[src/rtl/irrigation_controller.sv]
// Soil-moisture irrigation controller: synchronizes the sensor inputs, sequences
// IDLE/WATER/PURGE/FAULT on tick-based timers, and drives registered pump/valve commands.
module irrigation_controller #(
  parameter int unsigned SPRAY_TIME = 10,
  parameter int unsigned DRIP_TIME  = 30,
  parameter int unsigned PURGE_TIME = 3
) (
  input  logic       clk,
  input  logic       reset,
  input  logic       tick,
  input  logic       h_low,
  input  logic       h_high,
  input  logic       tank_low,
  input  logic       mode_sel,
  output logic       valve_drip,
  output logic       valve_spray,
  output logic       pump_on,
  output logic       alarm,
  output logic [1:0] state
);

  localparam logic [1:0] IDLE  = 2'b00;
  localparam logic [1:0] WATER = 2'b01;
  localparam logic [1:0] PURGE = 2'b10;
  localparam logic [1:0] FAULT = 2'b11;

  localparam logic [7:0] SPRAY_LIM = 8'(SPRAY_TIME);
  localparam logic [7:0] DRIP_LIM  = 8'(DRIP_TIME);
  localparam logic [7:0] PURGE_LIM = 8'(PURGE_TIME);

  // Bit order in both synchronizer stages: {tank_low, h_high, h_low}
  logic [2:0] r_sync_meta;
  logic [2:0] r_sync;
  logic       w_h_low_s;
  logic       w_h_high_s;
  logic       w_tank_low_s;
  logic       w_fault;

  logic [1:0] r_state;
  logic [1:0] w_state_nxt;
  logic [7:0] r_cnt;
  logic [7:0] w_cnt_nxt;
  logic [7:0] w_cnt_inc;
  logic [7:0] w_limit;
  logic       r_mode;
  logic       w_mode_nxt;

  logic       r_valve_drip;
  logic       r_valve_spray;
  logic       r_pump_on;
  logic       r_alarm;

  assign w_h_low_s    = r_sync[0];
  assign w_h_high_s   = r_sync[1];
  assign w_tank_low_s = r_sync[2];
  assign w_fault      = w_tank_low_s | (w_h_low_s & w_h_high_s);

  always_ff @(posedge clk) begin
    if (reset) begin
      r_sync_meta <= '0;
      r_sync      <= '0;
    end else begin
      r_sync_meta <= {tank_low, h_high, h_low};
      r_sync      <= r_sync_meta;
    end
  end

  always_comb begin
    w_cnt_inc   = (r_cnt == 8'hFF) ? r_cnt : r_cnt + 8'd1;
    w_limit     = r_mode ? SPRAY_LIM : DRIP_LIM;
    w_state_nxt = r_state;
    w_cnt_nxt   = r_cnt;
    w_mode_nxt  = r_mode;
    if (w_fault) begin
      w_state_nxt = FAULT;
      w_cnt_nxt   = '0;
    end else begin
      case (r_state)
        IDLE: begin
          if (w_h_low_s && !w_h_high_s) begin
            w_state_nxt = WATER;
            w_cnt_nxt   = '0;
            w_mode_nxt  = mode_sel;
          end
        end
        WATER: begin
          // A coincident tick and saturation sensor leave WATER exactly once
          if (w_h_high_s || (tick && (w_cnt_inc == w_limit))) begin
            w_state_nxt = PURGE;
            w_cnt_nxt   = '0;
          end else if (tick) begin
            w_cnt_nxt = w_cnt_inc;
          end
        end
        PURGE: begin
          if (tick) begin
            if (w_cnt_inc == PURGE_LIM) begin
              w_state_nxt = IDLE;
              w_cnt_nxt   = '0;
            end else begin
              w_cnt_nxt = w_cnt_inc;
            end
          end
        end
        FAULT: begin
          // Fault was sampled false at this edge, so it has held false for a full cycle
          w_state_nxt = IDLE;
          w_cnt_nxt   = '0;
        end
      endcase
    end
  end

  always_ff @(posedge clk) begin
    if (reset) begin
      r_state <= IDLE;
      r_cnt   <= '0;
      r_mode  <= 1'b0;
    end else begin
      r_state <= w_state_nxt;
      r_cnt   <= w_cnt_nxt;
      r_mode  <= w_mode_nxt;
    end
  end

  // Outputs follow the state one cycle after entry
  always_ff @(posedge clk) begin
    if (reset) begin
      r_valve_drip  <= 1'b0;
      r_valve_spray <= 1'b0;
      r_pump_on     <= 1'b0;
      r_alarm       <= 1'b0;
    end else begin
      r_valve_drip  <= ((r_state == WATER) || (r_state == PURGE)) && !r_mode;
      r_valve_spray <= ((r_state == WATER) || (r_state == PURGE)) && r_mode;
      r_pump_on     <= (r_state == WATER);
      r_alarm       <= (r_state == FAULT);
    end
  end

  assign valve_drip  = r_valve_drip;
  assign valve_spray = r_valve_spray;
  assign pump_on     = r_pump_on;
  assign alarm       = r_alarm;
  assign state       = r_state;

endmodule

[config.mk]
export PLATFORM = ihp-sg13g2
export DESIGN_NAME = irrigation_controller
export DESIGN_NICKNAME = d
export VERILOG_FILES = /design/src/rtl/irrigation_controller.sv
export SDC_FILE = /design/constraint.sdc
export NUM_CORES = 1
export LEC_CHECK = 0
export BUFFER_PORTS_ARGS = -buffer_cell sg13g2_buf_4
export CAP_MARGIN = 15
export CORE_MARGIN = 24
export CORE_UTILIZATION = 52
export DETAILED_ROUTE_END_ITERATION = 7
export PLACE_DENSITY = 0.77
export SYNTH_ARGS = -nofsm -noshare
export SYNTH_HDL_FRONTEND = slang
export SYNTH_SLANG_ARGS = --single-unit
[constraint.sdc]
create_clock -name clk -period 1.16 [get_ports clk]
set_input_delay 0.058 -clock clk [delete_from_list [all_inputs] [get_ports clk]]
set_output_delay 0.058 -clock clk [all_outputs]
set_load 0.05 [all_outputs]
[ihp-sg13g2_excerpts/config.mk]
# Some lines of ihp-sg13g2/config.mk
# A value set with ?= is a default, which the design's own settings replace.
export DONT_USE_CELLS += \
sg13g2_lgcp_1 \
sg13g2_sighold \
sg13g2_slgcp_1 \
sg13g2_dfrbp_2
export IO_PLACER_V ?= Metal2
export IO_PLACER_H ?= Metal3
export CORE_MARGIN ?= 17.5
export PLACE_DENSITY ?= 0.65
export MIN_ROUTING_LAYER    ?= Metal2
export MAX_ROUTING_LAYER    ?= Metal5
[ihp-sg13g2_excerpts/tech.lef]
# Some lines of ihp-sg13g2/lef/sg13g2_tech.lef
LAYER Metal1
  TYPE ROUTING ;
  DIRECTION HORIZONTAL ;
  PITCH 0.42 ;
  WIDTH 0.16 ;
END Metal1
LAYER Metal2
  TYPE ROUTING ;
  DIRECTION VERTICAL ;
  PITCH 0.48 ;
  WIDTH 0.20 ;
END Metal2
LAYER Metal3
  TYPE ROUTING ;
  DIRECTION HORIZONTAL ;
  PITCH 0.42 ;
  WIDTH 0.20 ;
END Metal3
LAYER Metal4
  TYPE ROUTING ;
  DIRECTION VERTICAL ;
  PITCH 0.48 ;
  WIDTH 0.20 ;
END Metal4
LAYER Metal5
  TYPE ROUTING ;
  DIRECTION HORIZONTAL ;
  PITCH 0.42 ;
  WIDTH 0.20 ;
END Metal5
# Some lines of ihp-sg13g2/lef/sg13g2_stdcell.lef
SITE CoreSite
  CLASS CORE ;
  SIZE 0.48 BY 3.78 ;
END CoreSite
[ihp-sg13g2_excerpts/setRC.tcl]
# Some lines of ihp-sg13g2/setRC.tcl
# kohm/um and pF/um, for estimates until the routed wires are extracted.
set_layer_rc -layer Metal2 -resistance 2.53519E-03 -capacitance 1.69121E-04
set_layer_rc -layer Metal3 -resistance 1.54329E-03 -capacitance 1.82832E-04
set_layer_rc -layer Metal4 -resistance 6.31424E-04 -capacitance 1.66454E-04
set_layer_rc -layer Metal5 -resistance 6.84051E-04 -capacitance 8.57431E-05
set_wire_rc -signal -resistance 2.07259E-03 -capacitance 1.73072E-04
set_wire_rc -clock -resistance 2.48603E-03 -capacitance 1.44812E-04
[ihp-sg13g2_excerpts/cells.lib]
/* Excerpt of the cell library that the flow read, with its values unchanged. It holds, for a
   selection of cell families, the type with the most instances after synthesis of the first run. It
   also covers part of the worst setup path after layout of the first run. Some of that path's arcs
   have their delay table, with only the index points near the path's slews and loads. The other
   tables are samples, cut to their first index points. Everything else is left out. */
/* ihp-sg13g2/lib/sg13g2_stdcell_typ_1p20V_25C.lib */
library (sg13g2_stdcell_typ_1p20V_25C) {
  delay_model : table_lookup;
  capacitive_load_unit (1,pf);
  leakage_power_unit : "1pW";
  time_unit : "1ns";
  voltage_unit : "1V";
  nom_temperature : 25;
  nom_voltage : 1.2;
  operating_conditions (sg13g2_stdcell_typ_1p20V_25C) {
    process : 1;
    temperature : 25;
    voltage : 1.2;
  }
  lu_table_template (TIMING_DELAY_7x7ds1) {
    variable_1 : input_net_transition;
    variable_2 : total_output_net_capacitance;
  }
  power_lut_template (passive_POWER_7x1ds1) {
    variable_1 : input_transition_time;
  }
  cell (sg13g2_a21oi_1) {
    area : 9.072;
    cell_leakage_power : 114.477;
    pin (Y) {
      direction : "output";
      function : "!((A1*A2)+B1)";
      max_capacitance : 0.3;
    }
    pin (A1) {
      direction : "input";
      capacitance : 0.00301392;
    }
    pin (A2) {
      direction : "input";
      capacitance : 0.00304949;
    }
    pin (B1) {
      direction : "input";
      capacitance : 0.00287829;
    }
  }
  cell (sg13g2_a21oi_2) {
    area : 14.5152;
    pin (Y) {
      direction : "output";
      function : "!((A1*A2)+B1)";
      max_capacitance : 0.6;
      timing () {
        related_pin : "A2";
        timing_sense : negative_unate;
        timing_type : combinational;
        cell_rise (TIMING_DELAY_7x7ds1) {
          index_1 ("0.0186, 0.0966, 0.174");
          index_2 ("0.001, 0.0468");
          values ( \
            "0.0509954, 0.185723", \
            "0.0785486, 0.218856", \
            "0.0945351, 0.246691" \
          );
        }
      }
    }
    pin (A1) {
      direction : "input";
      capacitance : 0.00581304;
    }
    pin (A2) {
      direction : "input";
      capacitance : 0.00608028;
    }
    pin (B1) {
      direction : "input";
      capacitance : 0.00564011;
    }
  }
  cell (sg13g2_buf_2) {
    area : 9.072;
    pin (X) {
      direction : "output";
      function : "A";
      max_capacitance : 0.6;
      timing () {
        related_pin : "A";
        timing_sense : positive_unate;
        timing_type : combinational;
        cell_rise (TIMING_DELAY_7x7ds1) {
          index_1 ("0.0186, 0.0966");
          index_2 ("0.001, 0.0468");
          values ( \
            "0.0560683, 0.126202", \
            "0.0935084, 0.164723" \
          );
        }
      }
    }
    pin (A) {
      direction : "input";
      capacitance : 0.00261926;
    }
  }
  cell (sg13g2_dfrbpq_1) {
    area : 48.9888;
    cell_leakage_power : 510.516;
    pin (Q) {
      direction : "output";
      function : "IQ";
      max_capacitance : 0.3;
    }
    pin (CLK) {
      direction : "input";
      capacitance : 0.00276968;
      internal_power () {
        rise_power (passive_POWER_7x1ds1) {
          index_1 ("0.0186, 0.0966");
          values ( \
            "0.0110468, 0.0106605" \
          );
        }
      }
    }
    pin (D) {
      direction : "input";
      capacitance : 0.00141962;
    }
    pin (RESET_B) {
      direction : "input";
      capacitance : 0.00508666;
    }
    ff (IQ,IQN) {
      clear : "RESET_B'";
      clocked_on : "CLK";
      next_state : "D";
    }
  }
  cell (sg13g2_dfrbpq_2) {
    area : 50.8032;
    pin (Q) {
      direction : "output";
      function : "IQ";
      max_capacitance : 0.6;
      timing () {
        related_pin : "CLK";
        timing_sense : non_unate;
        timing_type : rising_edge;
        cell_rise (TIMING_DELAY_7x7ds1) {
          index_1 ("0.0186, 0.0966");
          index_2 ("0.001, 0.0468");
          values ( \
            "0.167479, 0.239245", \
            "0.205028, 0.276785" \
          );
        }
      }
    }
    pin (CLK) {
      direction : "input";
      capacitance : 0.00277906;
    }
    pin (D) {
      direction : "input";
      capacitance : 0.00142328;
    }
    pin (RESET_B) {
      direction : "input";
      capacitance : 0.00513072;
    }
    ff (IQ,IQN) {
      clear : "RESET_B'";
      clocked_on : "CLK";
      next_state : "D";
    }
  }
  cell (sg13g2_inv_1) {
    area : 5.4432;
    cell_leakage_power : 63.0032;
    pin (Y) {
      direction : "output";
      function : "!(A)";
      max_capacitance : 0.3;
    }
    pin (A) {
      direction : "input";
      capacitance : 0.00286745;
    }
  }
  cell (sg13g2_nand2_1) {
    area : 7.2576;
    cell_leakage_power : 81.2456;
    pin (Y) {
      direction : "output";
      function : "!(A*B)";
      max_capacitance : 0.3;
    }
    pin (A) {
      direction : "input";
      capacitance : 0.00288593;
    }
    pin (B) {
      direction : "input";
      capacitance : 0.00297812;
    }
  }
  cell (sg13g2_nand4_1) {
    area : 10.8864;
    pin (Y) {
      direction : "output";
      function : "!(A*B*C*D)";
      max_capacitance : 0.3;
      timing () {
        related_pin : "C";
        timing_sense : negative_unate;
        timing_type : combinational;
        cell_fall (TIMING_DELAY_7x7ds1) {
          index_1 ("0.0186, 0.0966, 0.174");
          index_2 ("0.001, 0.0234");
          values ( \
            "0.0791897, 0.257114", \
            "0.10484, 0.287102", \
            "0.122763, 0.31317" \
          );
        }
      }
    }
    pin (A) {
      direction : "input";
      capacitance : 0.00287103;
    }
    pin (B) {
      direction : "input";
      capacitance : 0.00301034;
    }
    pin (C) {
      direction : "input";
      capacitance : 0.00302907;
    }
    pin (D) {
      direction : "input";
      capacitance : 0.00299934;
    }
  }
  cell (sg13g2_nor3_1) {
    area : 9.072;
    cell_leakage_power : 95.0841;
    pin (Y) {
      direction : "output";
      function : "!(A+B+C)";
      max_capacitance : 0.3;
      timing () {
        related_pin : "A";
        timing_sense : negative_unate;
        timing_type : combinational;
        cell_rise (TIMING_DELAY_7x7ds1) {
          index_1 ("0.0186, 0.0966");
          index_2 ("0.001, 0.0234");
          values ( \
            "0.0767666, 0.275602", \
            "0.10234, 0.302984" \
          );
        }
      }
      timing () {
        related_pin : "C";
        timing_sense : negative_unate;
        timing_type : combinational;
        cell_rise (TIMING_DELAY_7x7ds1) {
          index_1 ("0.0966, 0.174");
          index_2 ("0.001, 0.0234");
          values ( \
            "0.079928, 0.28532", \
            "0.0963977, 0.315647" \
          );
        }
      }
    }
    pin (A) {
      direction : "input";
      capacitance : 0.00301098;
    }
    pin (B) {
      direction : "input";
      capacitance : 0.00302226;
    }
    pin (C) {
      direction : "input";
      capacitance : 0.00289876;
    }
  }
  cell (sg13g2_o21ai_1) {
    area : 9.072;
    pin (Y) {
      direction : "output";
      function : "!((A1+A2)*B1)";
      max_capacitance : 0.3;
      timing () {
        related_pin : "A2";
        timing_sense : negative_unate;
        timing_type : combinational;
        cell_fall (TIMING_DELAY_7x7ds1) {
          index_1 ("0.0186, 0.0966, 0.174");
          index_2 ("0.001, 0.0234");
          values ( \
            "0.0393224, 0.133673", \
            "0.0625656, 0.168741", \
            "0.0752713, 0.197652" \
          );
        }
      }
    }
    pin (A1) {
      direction : "input";
      capacitance : 0.00337155;
    }
    pin (A2) {
      direction : "input";
      capacitance : 0.0033406;
    }
    pin (B1) {
      direction : "input";
      capacitance : 0.00320963;
    }
  }
}
# [Yosys cells after proc, flatten, opt, wreduce, memory -nomap -nowiden]
# Cells that the tools add are included.
[word_totals] reg_bits=21 in_bits=7 out_inout_bits=6 word_cells=53
[op_classes] addsub=1 eq_ne=13 muxes=14 n_bitwise=3 n_reduce_logical=13
[op_table] operator="$mux 8" n=6
[op_table] operator="$pmux 8 s4" n=1
[op_table] operator="$ne 3x3->1 const B" n=5
[op_table] operator="$mux 2" n=5
[op_table] operator="$add 8x1->8 const B" n=1
[op_table] operator="$eq 8x2->1 const B" n=1
[op_table] operator="$eq 8x5->1" n=1
[op_table] operator="$eq 8x8->1 const B" n=1
[op_table] operator="$pmux 2 s4" n=1
[op_table] operator="$reduce_and 3->1" n=2
[op_table] operator="$mux 5" n=1
[op_table] operator="$eq 2x2->1 const B" n=2
[op_table] operator="$logic_and 1x1->1" n=4
[op_table] operator="$ne 2x2->1 const B" n=2
[op_table] operator="$reduce_and 4->1" n=1
[op_table] operator="$eq 2x1->1 const B" n=1
[op_table] operator="$logic_not 1->1" n=2
[op_table] operator="$logic_not 2->1" n=1
[op_table] operator="$logic_or 1x1->1" n=2
[op_table] operator="$reduce_or 2->1" n=1
[op_table] operator="$and 1x1->1" n=1
[op_table] operator="$not 1->1" n=1
[op_table] operator="$or 1x1->1" n=1

# [Longest topological paths before layout]
# Gate-level depths: netlist of the first run.
[depth] word_depth=8 ltp_mapped=8 mapped_depth_nobuf=6

# [Least setup slack after synthesis of the first run]
# No wires, ideal clock.
[synth_timing] kind="register to register" startpoint="register r_state[1], in the netlist state[1]" endpoint="register r_cnt[3]" setup_ns=0.125 t_arrival_ns=1.139 required_ns=1.035 path_slack_ns=-0.104 path_stages_with_launch=7 period_less_slack_ns=1.264 cell_sequence="dfrbpq_1 > nor2_1 > mux2_1 > a22oi_1 > nand3_1 > mux2_1 > nor2b_1"
[synth_via] elab_chain_cells=3
[synth_lines] item="start, declared" line_no="39" text="logic [1:0] r_state;"
[synth_lines] item="start signal, assigned" line_no="120" text="r_state <= w_state_nxt;"
[synth_lines] item="$eq 2x1->1 (tied with other cells)" line_no="78" text="case (r_state)"
[synth_lines] item="$ne 3x3->1 (no source line) or $ne 2x2->1 (tied branches)"
[synth_lines] item="$reduce_and 3->1 (no source line)"
[synth_lines] item="end signal, assigned" line_no="121" text="r_cnt <= w_cnt_nxt;"
[synth_lines] item="end, declared" line_no="41" text="logic [7:0] r_cnt;"
# Several ways; a longest one is shown, not always the timed one.
# A chain may end at the register's enable or synchronous reset.

# [Worst setup path after layout of the first run]
[layout_timing] startpoint="register r_cnt[0]" endpoint="register r_cnt[2]"
[layout_via] elab_chain_cells=7
[layout_lines] item="$add 8x1->8 or $eq 8x8->1 (tied branches)" line_no="69" text="w_cnt_inc = (r_cnt == 8'hFF) ? r_cnt : r_cnt + 8'd1;"
[layout_lines] item="$mux 8 (*)" line_no="69"
[layout_lines] item="$eq 8x5->1" line_no="88" text="if (w_h_high_s || (tick && (w_cnt_inc == w_limit))) begin"
[layout_lines] item="$logic_and 1x1->1" line_no="88"
[layout_lines] item="$logic_or 1x1->1" line_no="88"
[layout_lines] item="$mux 8 or $ne 3x3->1 (tied branches)"
[layout_lines] item="$pmux 8 s4 or $reduce_and 3->1 (tied branches)"
# Mark *: on every way between the ends. The rest lies on a longest branch, timed or not. The select of a mux whose other input is x is not followed.

# [Use of the excerpt's cells after synthesis of the first run]
[synth_cell_usage] cell="dfrbpq_1" n=21 total_area_um2=1028.8
[synth_cell_usage] cell="nor3_1" n=12 total_area_um2=108.9
[synth_cell_usage] cell="a21oi_1" n=9 total_area_um2=81.6
[synth_cell_usage] cell="nand2_1" n=9 total_area_um2=65.3
[synth_cell_usage] cell="inv_1" n=8 total_area_um2=43.5
[synth_cell_usage] cell="o21ai_1" n=6 total_area_um2=54.4
[synth_cell_usage] cell="nand4_1" n=5 total_area_um2=54.4
[synth_cell_usage] cell="buf_2" n=2 total_area_um2=18.1
[synth_cell_usage] cell="a21oi_2" n=1 total_area_um2=14.5
[synth_cell_usage] cell="types not in the excerpt (20)" n=55 total_area_um2=576.9
[synth_cell_usage] cell="total" n=128 total_area_um2=2046.6

# [Worst setup path after layout of the first run, arc by arc]
# Extracted parasitics: loads include the wires, and delays are computed at the effective capacitance, not at the whole load.
[layout_path_start] kind="register to register" launch_clock_arrival_ns=0.1887
[layout_path_arcs] cell="dfrbpq_2" pins="CLK -> Q" edges="rise -> rise" input_wire_delay_ns=0.0000 in_slew_ns=0.0578 output_load_pF=0.0114 cell_delay_ns=0.2025
[layout_path_arcs] cell="buf_2" pins="A -> X" edges="rise -> rise" input_wire_delay_ns=0.0001 in_slew_ns=0.0371 output_load_pF=0.0242 cell_delay_ns=0.1004
[layout_path_arcs] cell="nand4_1" pins="C -> Y" edges="rise -> fall" input_wire_delay_ns=0.0002 in_slew_ns=0.0591 output_load_pF=0.0055 cell_delay_ns=0.1284
[layout_path_arcs] cell="nor3_1" pins="C -> Y" edges="fall -> rise" input_wire_delay_ns=0.0001 in_slew_ns=0.1078 output_load_pF=0.0045 cell_delay_ns=0.1150
[layout_path_arcs] cell="o21ai_1" pins="A2 -> Y" edges="rise -> fall" input_wire_delay_ns=0.0000 in_slew_ns=0.1056 output_load_pF=0.0109 cell_delay_ns=0.1118
[layout_path_arcs] cell="a21oi_2" pins="A2 -> Y" edges="fall -> rise" input_wire_delay_ns=0.0001 in_slew_ns=0.0852 output_load_pF=0.0088 cell_delay_ns=0.0983
[layout_path_arcs] cell="o21ai_1" pins="A2 -> Y" edges="rise -> fall" input_wire_delay_ns=0.0001 in_slew_ns=0.0686 output_load_pF=0.0036 cell_delay_ns=0.0659
[layout_path_arcs] cell="buf_2" pins="A -> X" edges="fall -> fall" input_wire_delay_ns=0.0000 in_slew_ns=0.0595 output_load_pF=0.0286 cell_delay_ns=0.1173
[layout_path_arcs] cell="nor3_1" pins="A -> Y" edges="fall -> rise" input_wire_delay_ns=0.0002 in_slew_ns=0.0561 output_load_pF=0.0023 cell_delay_ns=0.1003
[layout_path_end] t_arrival_ns=1.2296 required_ns=1.2247 path_slack_ns=-0.0048

==> results by group, run 1 <==
STA
  – Pin slew with the least headroom to its limit: 0.190 ns
  – Final Skew: 0.00416 ns
  – Max frequency: 858 MHz
  – Slew Limit Fails: 0
  – Setup violators final: 2
  – Endpoints failing hold: 0
  – Max-fanout violation count: 0
  – Final critical-path share of the clock period: 100%
  – WHS: 0.122 ns
  – RSZ-0062 raised after global routing: yes
  – Max-slew headroom: 92.4%
  – Setup ws final: -0.00485 ns
  – Tmin final: 1.16 ns

Floorplan
  – Tapcell Cnt: 0
  – Die width: 111 um
  – Row count: 15
  – Boundary Pins: 13
  – Initial core utilization: 57.8%
  – Die span in y: 111 um
  – Area of the core: 3540 um^2
  – Die area: 12300 um^2

Placement
  – Hpwl dp: 2.90 mm
  – Port-buffer cells: 12
  – Gpl congestion: 0.503

Global routing
  – First-pass GRT wire length: 6.23 mm
  – Grt ovf: 0
  – Vias in the first global route: 1040
  – Largest net degree at the start of global routing: 9
  – All-Layer GR Usage: 4.68%
  – Initial antenna violation count: 0

Pwr
  – LEAKAGE: 71.1 nW
  – Worst VDD drop: 0.00624 V
  – Power Density: 545 nW/um^2

Clock tree
  – H-tree lvl count: 2
  – CTS buffer count: 5
  – Clock root buffer: buf_2
  – Longest Clk Path Bufs: 2
  – Worst-skew pair later-pin latency: 0.19 ns
  – Clock transition at the registers of the reported paths: 0.06 ns
  – CTS tree: done
  – CTS Sinks: 21

Routing
  – Via/cell ratio: 5.59
  – Pre-antenna DRT Iters: 4
  – Post-route ant nets: 0
  – DR WL/cell: 20.1 um
  – Final wirelength: 3.82 mm
  – DRT iter0 DRCs: 102
  – Routed via count: 1063
  – Drt drc: 0

Final layout
  – Most common cell after layout, fill and taps aside: tiehi
  – Final net count: 196
  – N_diodes: 0
  – Commonest non-fill, non-tap cells in the layout: tiehi, dfrbpq_1, buf_1, buf_4
  – Final core utilization: 75.2%
  – Area growth syn-to-layout: 30.0%
  – Share of cells above drive strength 1: 19.5%

Worst setup path
  – CP Launch Type: flip-flop
  – Internal reg-to-reg setup slack: -0.005 ns
  – Critical Path AT: 1.23 ns
  – Reg2reg start: r_cnt[0]
  – R2R depth: 8
  – CP required: 1.22 ns
  – CP endpoint kind: flip-flop
  – R2R Path End: r_cnt[2]
  – Crit Path Max Fanout: 6
  – Critical path class: flip-flop to flip-flop

Run status
  – Status: finished, violations left
  – Violated checks: negative setup slack

Yosys
  – Mapped Area: 2050 um^2
  – Synth cell types: 29
  – Yosys warning total: 1
  – Cells after Synth: 128
  – Mean Syn Cell Area: 16.0 um^2
  – #FFs+latches synth: 21
  – Sequential share of the synthesized area: 50.3%

Worst hold path
  – Hold path depth: 3
  – Hold EP: r_mode
  – Worst min-delay path class: input port to flip-flop
  – Worst hold path startpoint: mode_sel

Flow run
  – Number of max-cap violations: 0
==> critical path, stage by stage (launching register included) <==
cell,delay [ns]
dfrbpq_2,0.20
buf_2,0.10
nand4_1,0.13
nor3_1,0.11
o21ai_1,0.11
a21oi_2,0.10
o21ai_1,0.07
buf_2,0.12
nor3_1,0.10
==> through the flow <==
| stage | cells | cell area (um^2) | setup TNS, ns | setup slack, ns | total power [mW] |
|---|---|---|---|---|---|
| after floorplan | 148 | 2200 | -0.0234 | -0.0117 | 1.13 |
| after global placement | 177 | 2480 | -0.125 | -0.0375 | 1.20 |
| after detailed placement | 177 | 2480 | -0.366 | -0.0832 | 1.20 |
| after CTS | 187 | 2580 | -0.00354 | -0.00354 | 1.44 |
| after global routing | 190 | 2660 | -1.23 | -0.156 | 1.51 |
| final | 190 | 2660 | -0.00906 | -0.00485 | 1.45 |
==> cell type report <==
type	instances	area, um^2
Inverter	8	43.5
Clock inverter	3	16.3
Clock buffer	5	45.4
Timing Repair Buffer	40	455
Multi-Input combinational cell	92	913
Tie cell	21	152
Fill cell	153	878
Sequential cell	21	1030
==> state kept, by name (all words and copies together), names as in the netlist <==
signal,cells
r_cnt,8
r_sync,3
r_sync_meta,3
state,2
alarm,1
pump_on,1
r_mode,1
valve_drip,1
valve_spray,1
==> Yosys cell counts <==
master | n | area share, %
nand4_1 | 5 | 2.7
a21o_1 | 2 | 1.2
a22oi_1 | 2 | 1.1
buf_2 | 2 | 0.89
nor4_1 | 1 | 0.53
or2_2 | 1 | 0.53
dfrbpq_1 | 21 | 50
buf_4 | 1 | 0.71
and3_1 | 1 | 0.62
a21oi_1 | 9 | 4.0
and2_2 | 1 | 0.53
buf_1 | 1 | 0.35
nand3_1 | 6 | 2.7
tiehi | 1 | 0.35
and3_2 | 1 | 0.62
nor2_1 | 10 | 3.5
buf_8 | 2 | 2.3
nand2_1 | 9 | 3.2
inv_1 | 8 | 2.1
nor2b_1 | 11 | 4.9
nand2b_1 | 6 | 2.7
nand3b_1 | 1 | 0.62
and4_1 | 1 | 0.71
o21ai_1 | 6 | 2.7
mux2_1 | 3 | 2.7
a221oi_1 | 1 | 0.71
and2_1 | 2 | 0.89
a21oi_2 | 1 | 0.71
nor3_1 | 12 | 5.3
==> per-layer routing <==
| metal | routed length [um] | track usage [%] | up-vias |
|---|---|---|---|
| Metal5 | 36 | 0 | - |
| Metal4 | 243 | 0.154 | 4 |
| Metal3 | 1510 | 6.92 | 43 |
| Metal2 | 2030 | 12.3 | 463 |
| Metal1 | - | - | 553 |
==> report_power, final <==
group / switching, mW / internal, mW
registers: 0.00928 / 1.00
logic: 0.0971 / 0.0935
clock network: 0.152 / 0.0938
==> timing repair <==
action | 4_1_cts | 5_1_grt
setup buffers | 1 | 0
gates resized for setup | 3 | 7
pin swaps | 2 | 7
setup endpoints to repair | 10 | 10
hold buffers | 1 | 3
hold endpoints to repair | 1 | 6
==> how the worst max path moves through the flow <==
stage	cells after the start	slack, ns	from	endpoint
3_5_place_dp	6	-0.08	r_cnt[1]	r_cnt[4]
6_report	8	-0.005	r_cnt[0]	r_cnt[2]
2_1_floorplan	7	-0.01	r_cnt[1]	r_cnt[2]
5_1_grt	7	-0.16	r_cnt[5]	r_cnt[7]
3_3_place_gp	6	-0.04	r_cnt[1]	r_cnt[4]
4_1_cts	8	-0.004	r_cnt[0]	r_cnt[4]
==> kinds of logic after synthesis <==
family / share of synthesized area, %
AOI/OAI and AO/OA: 10.4
buffers and inverters: 6.38
muxes: 2.66
and+or+nand+nor: 30.0
DFF: 50.3
other: 0.355
(Power assumes the default switching activity.)
==> inputs of run 2 (changes only) <==
SKIP_CTS_REPAIR_TIMING = 1   (was unset)
TNS_END_PERCENT = 50   (was unset)
==> results by group, run 2 (same netlist as run 1, synthesis figures left out) <==
Final layout
  – Top Registers: r_cnt x8, r_sync x3, r_sync_meta x3
  – Max reg flops: 8 (unchanged)
  – Biggest register: r_cnt
  – Commonest non-fill, non-tap cells in the layout: tiehi, buf_1, dfrbpq_1, buf_4
  – Post-route insts no fill: 192 (+1.1%)
  – N_diodes: 0 (unchanged)
  – Share of cells above drive strength 1: 20.3% (+0.84 points)
  – Final net count: 198 (+1.0%)
  – Area growth syn-to-layout: 30.1%

Global routing
  – All-Layer GR Usage: 4.43% (-0.26 points)
  – Vias in the first global route: 1031 (-0.87%)
  – GRT Metal4 Usage: 0% (-0.15 points)
  – Grt ovf: 0 (unchanged)
  – Grt peak-use layer: Metal2
  – Metal3 usage: 6.72% (-0.21 points)
  – First-pass GRT wire length: 6.06 mm (-2.8%)
  – Metal2 Usage GRT: 11.6% (-0.77 points)
  – Largest net degree at the start of global routing: 9 (unchanged)
  – Initial antenna violation count: 0 (unchanged)

Routing
  – Pre-antenna DRT Iters: 4 (unchanged)
  – Wire length on Metal4: 83 um (-66%)
  – Metal2 wire length: 2.09 mm (+3.1%)
  – Routed via count: 1047 (-1.5%)
  – DR WL/cell: 19.2 um (-4.4%)
  – DRT iter0 DRCs: 75 (-26%)
  – Final wirelength: 3.69 mm (-3.4%)
  – Metal3 wire len: 1.49 mm (-0.99%)
  – Drt drc: 0 (unchanged)
  – Via/cell ratio: 5.45 (-2.5%)
  – Post-route ant nets: 0 (unchanged)

STA
  – Final critical-path share of the clock period: 103% (+2.2 points)
  – Setup violators final: 3 (+1)
  – Max-fanout violation count: 0 (unchanged)
  – Setup TNS Final: -0.0536 ns (-0.0445 ns)
  – Tmin final: 1.19 ns (+0.0257 ns)
  – RSZ-0062 raised after global routing: yes
  – Setup ws final: -0.0306 ns (-0.0257 ns)
  – Endpoints failing hold: 0 (unchanged)
  – Slew Limit Fails: 0 (unchanged)
  – Pin slew with the least headroom to its limit: 0.204 ns (+0.0136 ns)
  – Max frequency: 840 MHz (-2.2%)
  – WHS: 0.0166 ns (-0.106 ns)
  – Max-slew headroom: 91.9% (-0.54 points)
  – Final Skew: 0.00485 ns (+0.000684 ns)

Clock tree
  – CTS Sinks: 21 (unchanged)
  – Clock transition at the registers of the reported paths: 0.06 ns (about the same)
  – H-tree lvl count: 2 (unchanged)
  – Worst-skew pair later-pin latency: 0.20 ns (about the same)
  – Longest Clk Path Bufs: 2 (unchanged)
  – Clock root buffer: buf_2
  – CTS tree: done
  – CTS buffer count: 5 (unchanged)

Floorplan
  – Tapcell Cnt: 0 (unchanged)
  – Die span in y: 111 um (unchanged)
  – Row count: 15 (unchanged)
  – Die area: 12300 um^2 (unchanged)
  – Area of the core: 3540 um^2 (unchanged)
  – Initial core utilization: 57.8% (unchanged)
  – Die width: 111 um (unchanged)
  – Boundary Pins: 13 (unchanged)

Pwr
  – Worst VDD drop: 0.00290 V (-54%)
  – P_sw: 0.259 mW (+0.24%)
  – Sw Share: 17.9% (+0.066 points)
  – Total power: 1.45 mW (-0.13%)
  – Combinational power share: 12.9% (-0.3 points)
  – Seq pwr share: 70.0% (about the same)
  – Clk network pwr share: 17.0% (about the same)
  – LEAKAGE: 69.0 nW (-2.9%)
  – Cell Int Power: 1.19 mW (-0.21%)
  – Power Density: 544 nW/um^2 (-0.27%)

Worst setup path
  – Internal reg-to-reg setup slack: -0.03 ns (-0.03 ns)
  – Critical Path AT: 1.26 ns (+0.03 ns)
  – Setup crit end: r_cnt[4]
  – CP endpoint kind: flip-flop
  – CP Launch Type: flip-flop
  – Crit Path Max Fanout: 6 (unchanged)
  – CP required: 1.23 ns (about the same)
  – R2R Path End: r_cnt[4]
  – Critical path class: flip-flop to flip-flop
  – Reg2reg start: r_cnt[0]
  – R2R depth: 8 (unchanged)
  – Worst Setup SP: r_cnt[0]

Placement
  – Placed cell count: 177 (unchanged)
  – Hpwl dp: 2.91 mm (+0.47%)
  – Pre-CTS setup slack: -0.0814 ns (+0.00183 ns)
  – Port-buffer cells: 12 (unchanged)
  – Gpl congestion: 0.503 (about the same)

Run status
  – Violated checks: negative setup slack
  – Status: finished, violations left

Flow run
  – Number of max-cap violations: 0 (unchanged)

Worst hold path
  – Worst min-delay path class: input port to flip-flop
-- run 2: changes by cell type in the layout (fill, tap and decap cells not counted), sizes merged --
cell / change
buf: +4
dlygate4sd3: -2
-- run 2: cell type report --
class,instances,area [um^2]
sequential,21,1040
multi-input combinational,92,914
fill,168,875
timing repair buffer,42,452
tie,21,152
clock buffer,5,45.4
inverter,8,43.5
clock inverter,3,16.3
-- run 2: power groups by stage --
stage	clock network [mW]	registers, mW	logic (mW)
CTS	0.252	1.01	0.172
floorplan	0	1.05	0.0802
detailed placement	0	1.03	0.171
finish	0.247	1.01	0.187
global route	0.291	1.01	0.206
global placement	0	1.03	0.168
-- run 2: worst min-delay path by stage --
stage / from / end / slack (ns) / cells after the start
after CTS: h_low / r_sync_meta[0] / 0.008 / 2
after global routing: tank_low / r_sync_meta[2] / -0.006 / 2
after global placement: tank_low / r_sync_meta[2] / 0.21 / 2
final: tank_low / r_sync_meta[2] / 0.02 / 2
after detailed placement: h_low / r_sync_meta[0] / 0.22 / 2
after floorplan: reset / state[1] / 0.12 / 1
-- run 2: per-stage QoR --
step | cell area [um^2] | utilization [%]
6_report | 2660 | 75.3
2_1_floorplan | 2200 | -
3_5_place_dp | 2480 | 70.2
5_1_grt | 2660 | 75.3
4_1_cts | 2550 | 71.9
3_3_place_gp | 2480 | 70.2
-- run 2: worst max-delay path, cell delays in order (launching register included) --
cell and delay [ns]:
dfrbpq_2 0.20, buf_2 0.10, nand4_1 0.17, nor3_2 0.11, o21ai_1 0.12, a21oi_2 0.09
o21ai_1 0.07, buf_2 0.12, nor3_1 0.10
-- run 2: per-layer routing --
| layer | share of wire, % | up-vias |
|---|---|---|
| Metal5 | 0.46 | - |
| Metal4 | 2.3 | 3 |
| Metal3 | 40 | 26 |
| Metal2 | 57 | 457 |
| Metal1 | - | 561 |
==> inputs of run 3 (changes only) <==
CORE_MARGIN = 35   (was 24)
==> results by group, run 3 (same netlist as run 1, synthesis figures left out) <==
Run status
  – Status: finished, final reports clean

Clock tree
  – Clock transition at the registers of the reported paths: 0.07 ns (about the same)
  – CTS Sinks: 21 (unchanged)
  – Clock root buffer: buf_2
  – CTS tree: done
  – H-tree lvl count: 2 (unchanged)
  – Worst-skew pair later-pin latency: 0.20 ns (about the same)
  – CTS buffer count: 5 (unchanged)
  – Longest Clk Path Bufs: 2 (unchanged)

Floorplan
  – Die span in y: 133 um (+20%)
  – Row count: 15 (unchanged)
  – Initial core utilization: 57.8% (unchanged)
  – Boundary Pins: 13 (unchanged)
  – Area of the core: 3540 um^2 (unchanged)
  – Die area: 17600 um^2 (+44%)
  – Die width: 133 um (+20%)
  – Tapcell Cnt: 0 (unchanged)

STA
  – RSZ-0062 raised after global routing: yes
  – Final Skew: 0.0109 ns (+0.00608 ns)
  – Final critical-path share of the clock period: 99.2% (-3.4 points)
  – Max-slew headroom: 92.0% (+0.10 points)
  – Pin slew with the least headroom to its limit: 0.201 ns (-0.00259 ns)
  – Max frequency: 869 MHz (+3.4%)
  – WHS: 0.119 ns (+0.102 ns)
  – Max-fanout violation count: 0 (unchanged)
  – Endpoints failing hold: 0 (unchanged)
  – Slew Limit Fails: 0 (unchanged)
  – Setup violators final: 0 (-3)
  – Tmin final: 1.15 ns (-0.0397 ns)

Global routing
  – Vias in the first global route: 982 (-4.8%)
  – Initial antenna violation count: 0 (unchanged)
  – First-pass GRT wire length: 5.87 mm (-3.1%)
  – Grt ovf: 0 (unchanged)
  – Largest net degree at the start of global routing: 9 (unchanged)
  – All-Layer GR Usage: 2.93% (-1.5 points)

Worst setup path
  – Internal reg-to-reg setup slack: 0.009 ns (+0.04 ns)
  – R2R depth: 7 (-1)
  – Crit Path Max Fanout: 5 (-1)
  – CP endpoint kind: flip-flop
  – Setup crit end: r_cnt[3]
  – Critical Path AT: 1.24 ns (-0.02 ns)
  – CP required: 1.25 ns (+0.02 ns)
  – Reg2reg start: r_cnt[1]
  – CP Launch Type: flip-flop
  – Critical path class: flip-flop to flip-flop
  – R2R Path End: r_cnt[3]
  – Worst Setup SP: r_cnt[1]

Worst hold path
  – Worst min-delay path class: input port to flip-flop
  – Worst hold path startpoint: mode_sel
  – Hold path depth: 3 (+1)

Routing
  – DR WL/cell: 19.6 um (+2.2%)
  – Pre-antenna DRT Iters: 4 (unchanged)
  – Post-route ant nets: 0 (unchanged)
  – DRT iter0 DRCs: 58 (-23%)
  – Routed via count: 1032 (-1.4%)
  – Drt drc: 0 (unchanged)
  – Final wirelength: 3.79 mm (+2.7%)
  – Via/cell ratio: 5.35 (-1.9%)

Placement
  – Port-buffer cells: 12 (unchanged)
  – Hpwl dp: 3.06 mm (+5.0%)
  – Gpl congestion: 0.479 (-4.8%)

Final layout
  – Max reg flops: 8 (unchanged)
  – Biggest register: r_cnt
  – N_diodes: 0 (unchanged)
  – Share of cells above drive strength 1: 18.7% (-1.7 points)
  – Commonest non-fill, non-tap cells in the layout: tiehi, buf_1, dfrbpq_1, buf_4
  – Top Registers: r_cnt x8, r_sync x3, r_sync_meta x3
  – Area growth syn-to-layout: 30.2% (about the same)
  – Final net count: 199 (+0.51%)

Flow run
  – Number of max-cap violations: 0 (unchanged)

Pwr
  – Total power: 1.45 mW (+0.24%)
  – LEAKAGE: 70.1 nW (+1.6%)
  – Worst VDD drop: 0.00510 V (+76%)
  – Power Density: 544 nW/um^2 (+0.17%)
## run 3: changes by cell type in the layout (fill, tap and decap cells not counted), sizes merged
cell / before / now
buf: 45 / 44
dlygate4sd3: 2 / 4
## run 3: worst min path at each step
| stage | end |
|---|---|
| 2_1_floorplan | state[1] |
| 3_3_place_gp | r_sync_meta[2] |
| 6_report | r_mode |
| 4_1_cts | state[1] |
| 3_5_place_dp | r_sync_meta[2] |
| 5_1_grt | r_mode |
## run 3: area by class of cell
type / count / area, um^2
Sequential cell: 21 / 1040
Multi-Input combinational cell: 92 / 909
Fill cell: 161 / 873
Timing Repair Buffer: 43 / 461
Tie cell: 21 / 152
Clock buffer: 5 / 45.4
Inverter: 8 / 43.5
Clock inverter: 3 / 16.3
## run 3: worst max-delay path, cell delays in order, from the launching register on
cell and delay (ns):
dfrbpq_2 0.21, and2_2 0.13, nand3b_1 0.09, a221oi_1 0.22, a21oi_2 0.11, o21ai_1 0.09
buf_2 0.13, nor2b_1 0.04
## run 3: power breakdown
part	switching, mW	total, mW	internal [mW]
clock	0.160	0.254	0.0939
sequential	0.00951	1.01	1.00
combinational	0.0963	0.184	0.0873
## run 3: stage by stage
stage               worst slack, ns  cells  utilization (%)  area [um^2]  TNS, ns
floorplan                   -0.0117    148                -         2200  -0.0234
global placement             0.0263    179             70.2         2480        0
detailed placement         -0.00938    179             70.2         2480  -0.0117
CTS                         -0.0357    187             71.9         2550   -0.182
global route                -0.0523    193             75.3         2670   -0.322
finish                      0.00909    193             75.3         2670        0
## run 3: routing by layer
layer | global-route usage [%] | up-vias | wire [um] | share of wire, %
Metal2 | 6.88 | 447 | 1980 | 52
Metal1 | - | 563 | - | -
Metal5 | 0 | - | 0 | 0
Metal3 | 5.04 | 22 | 1710 | 45
Metal4 | 0 | 0 | 92 | 2.4
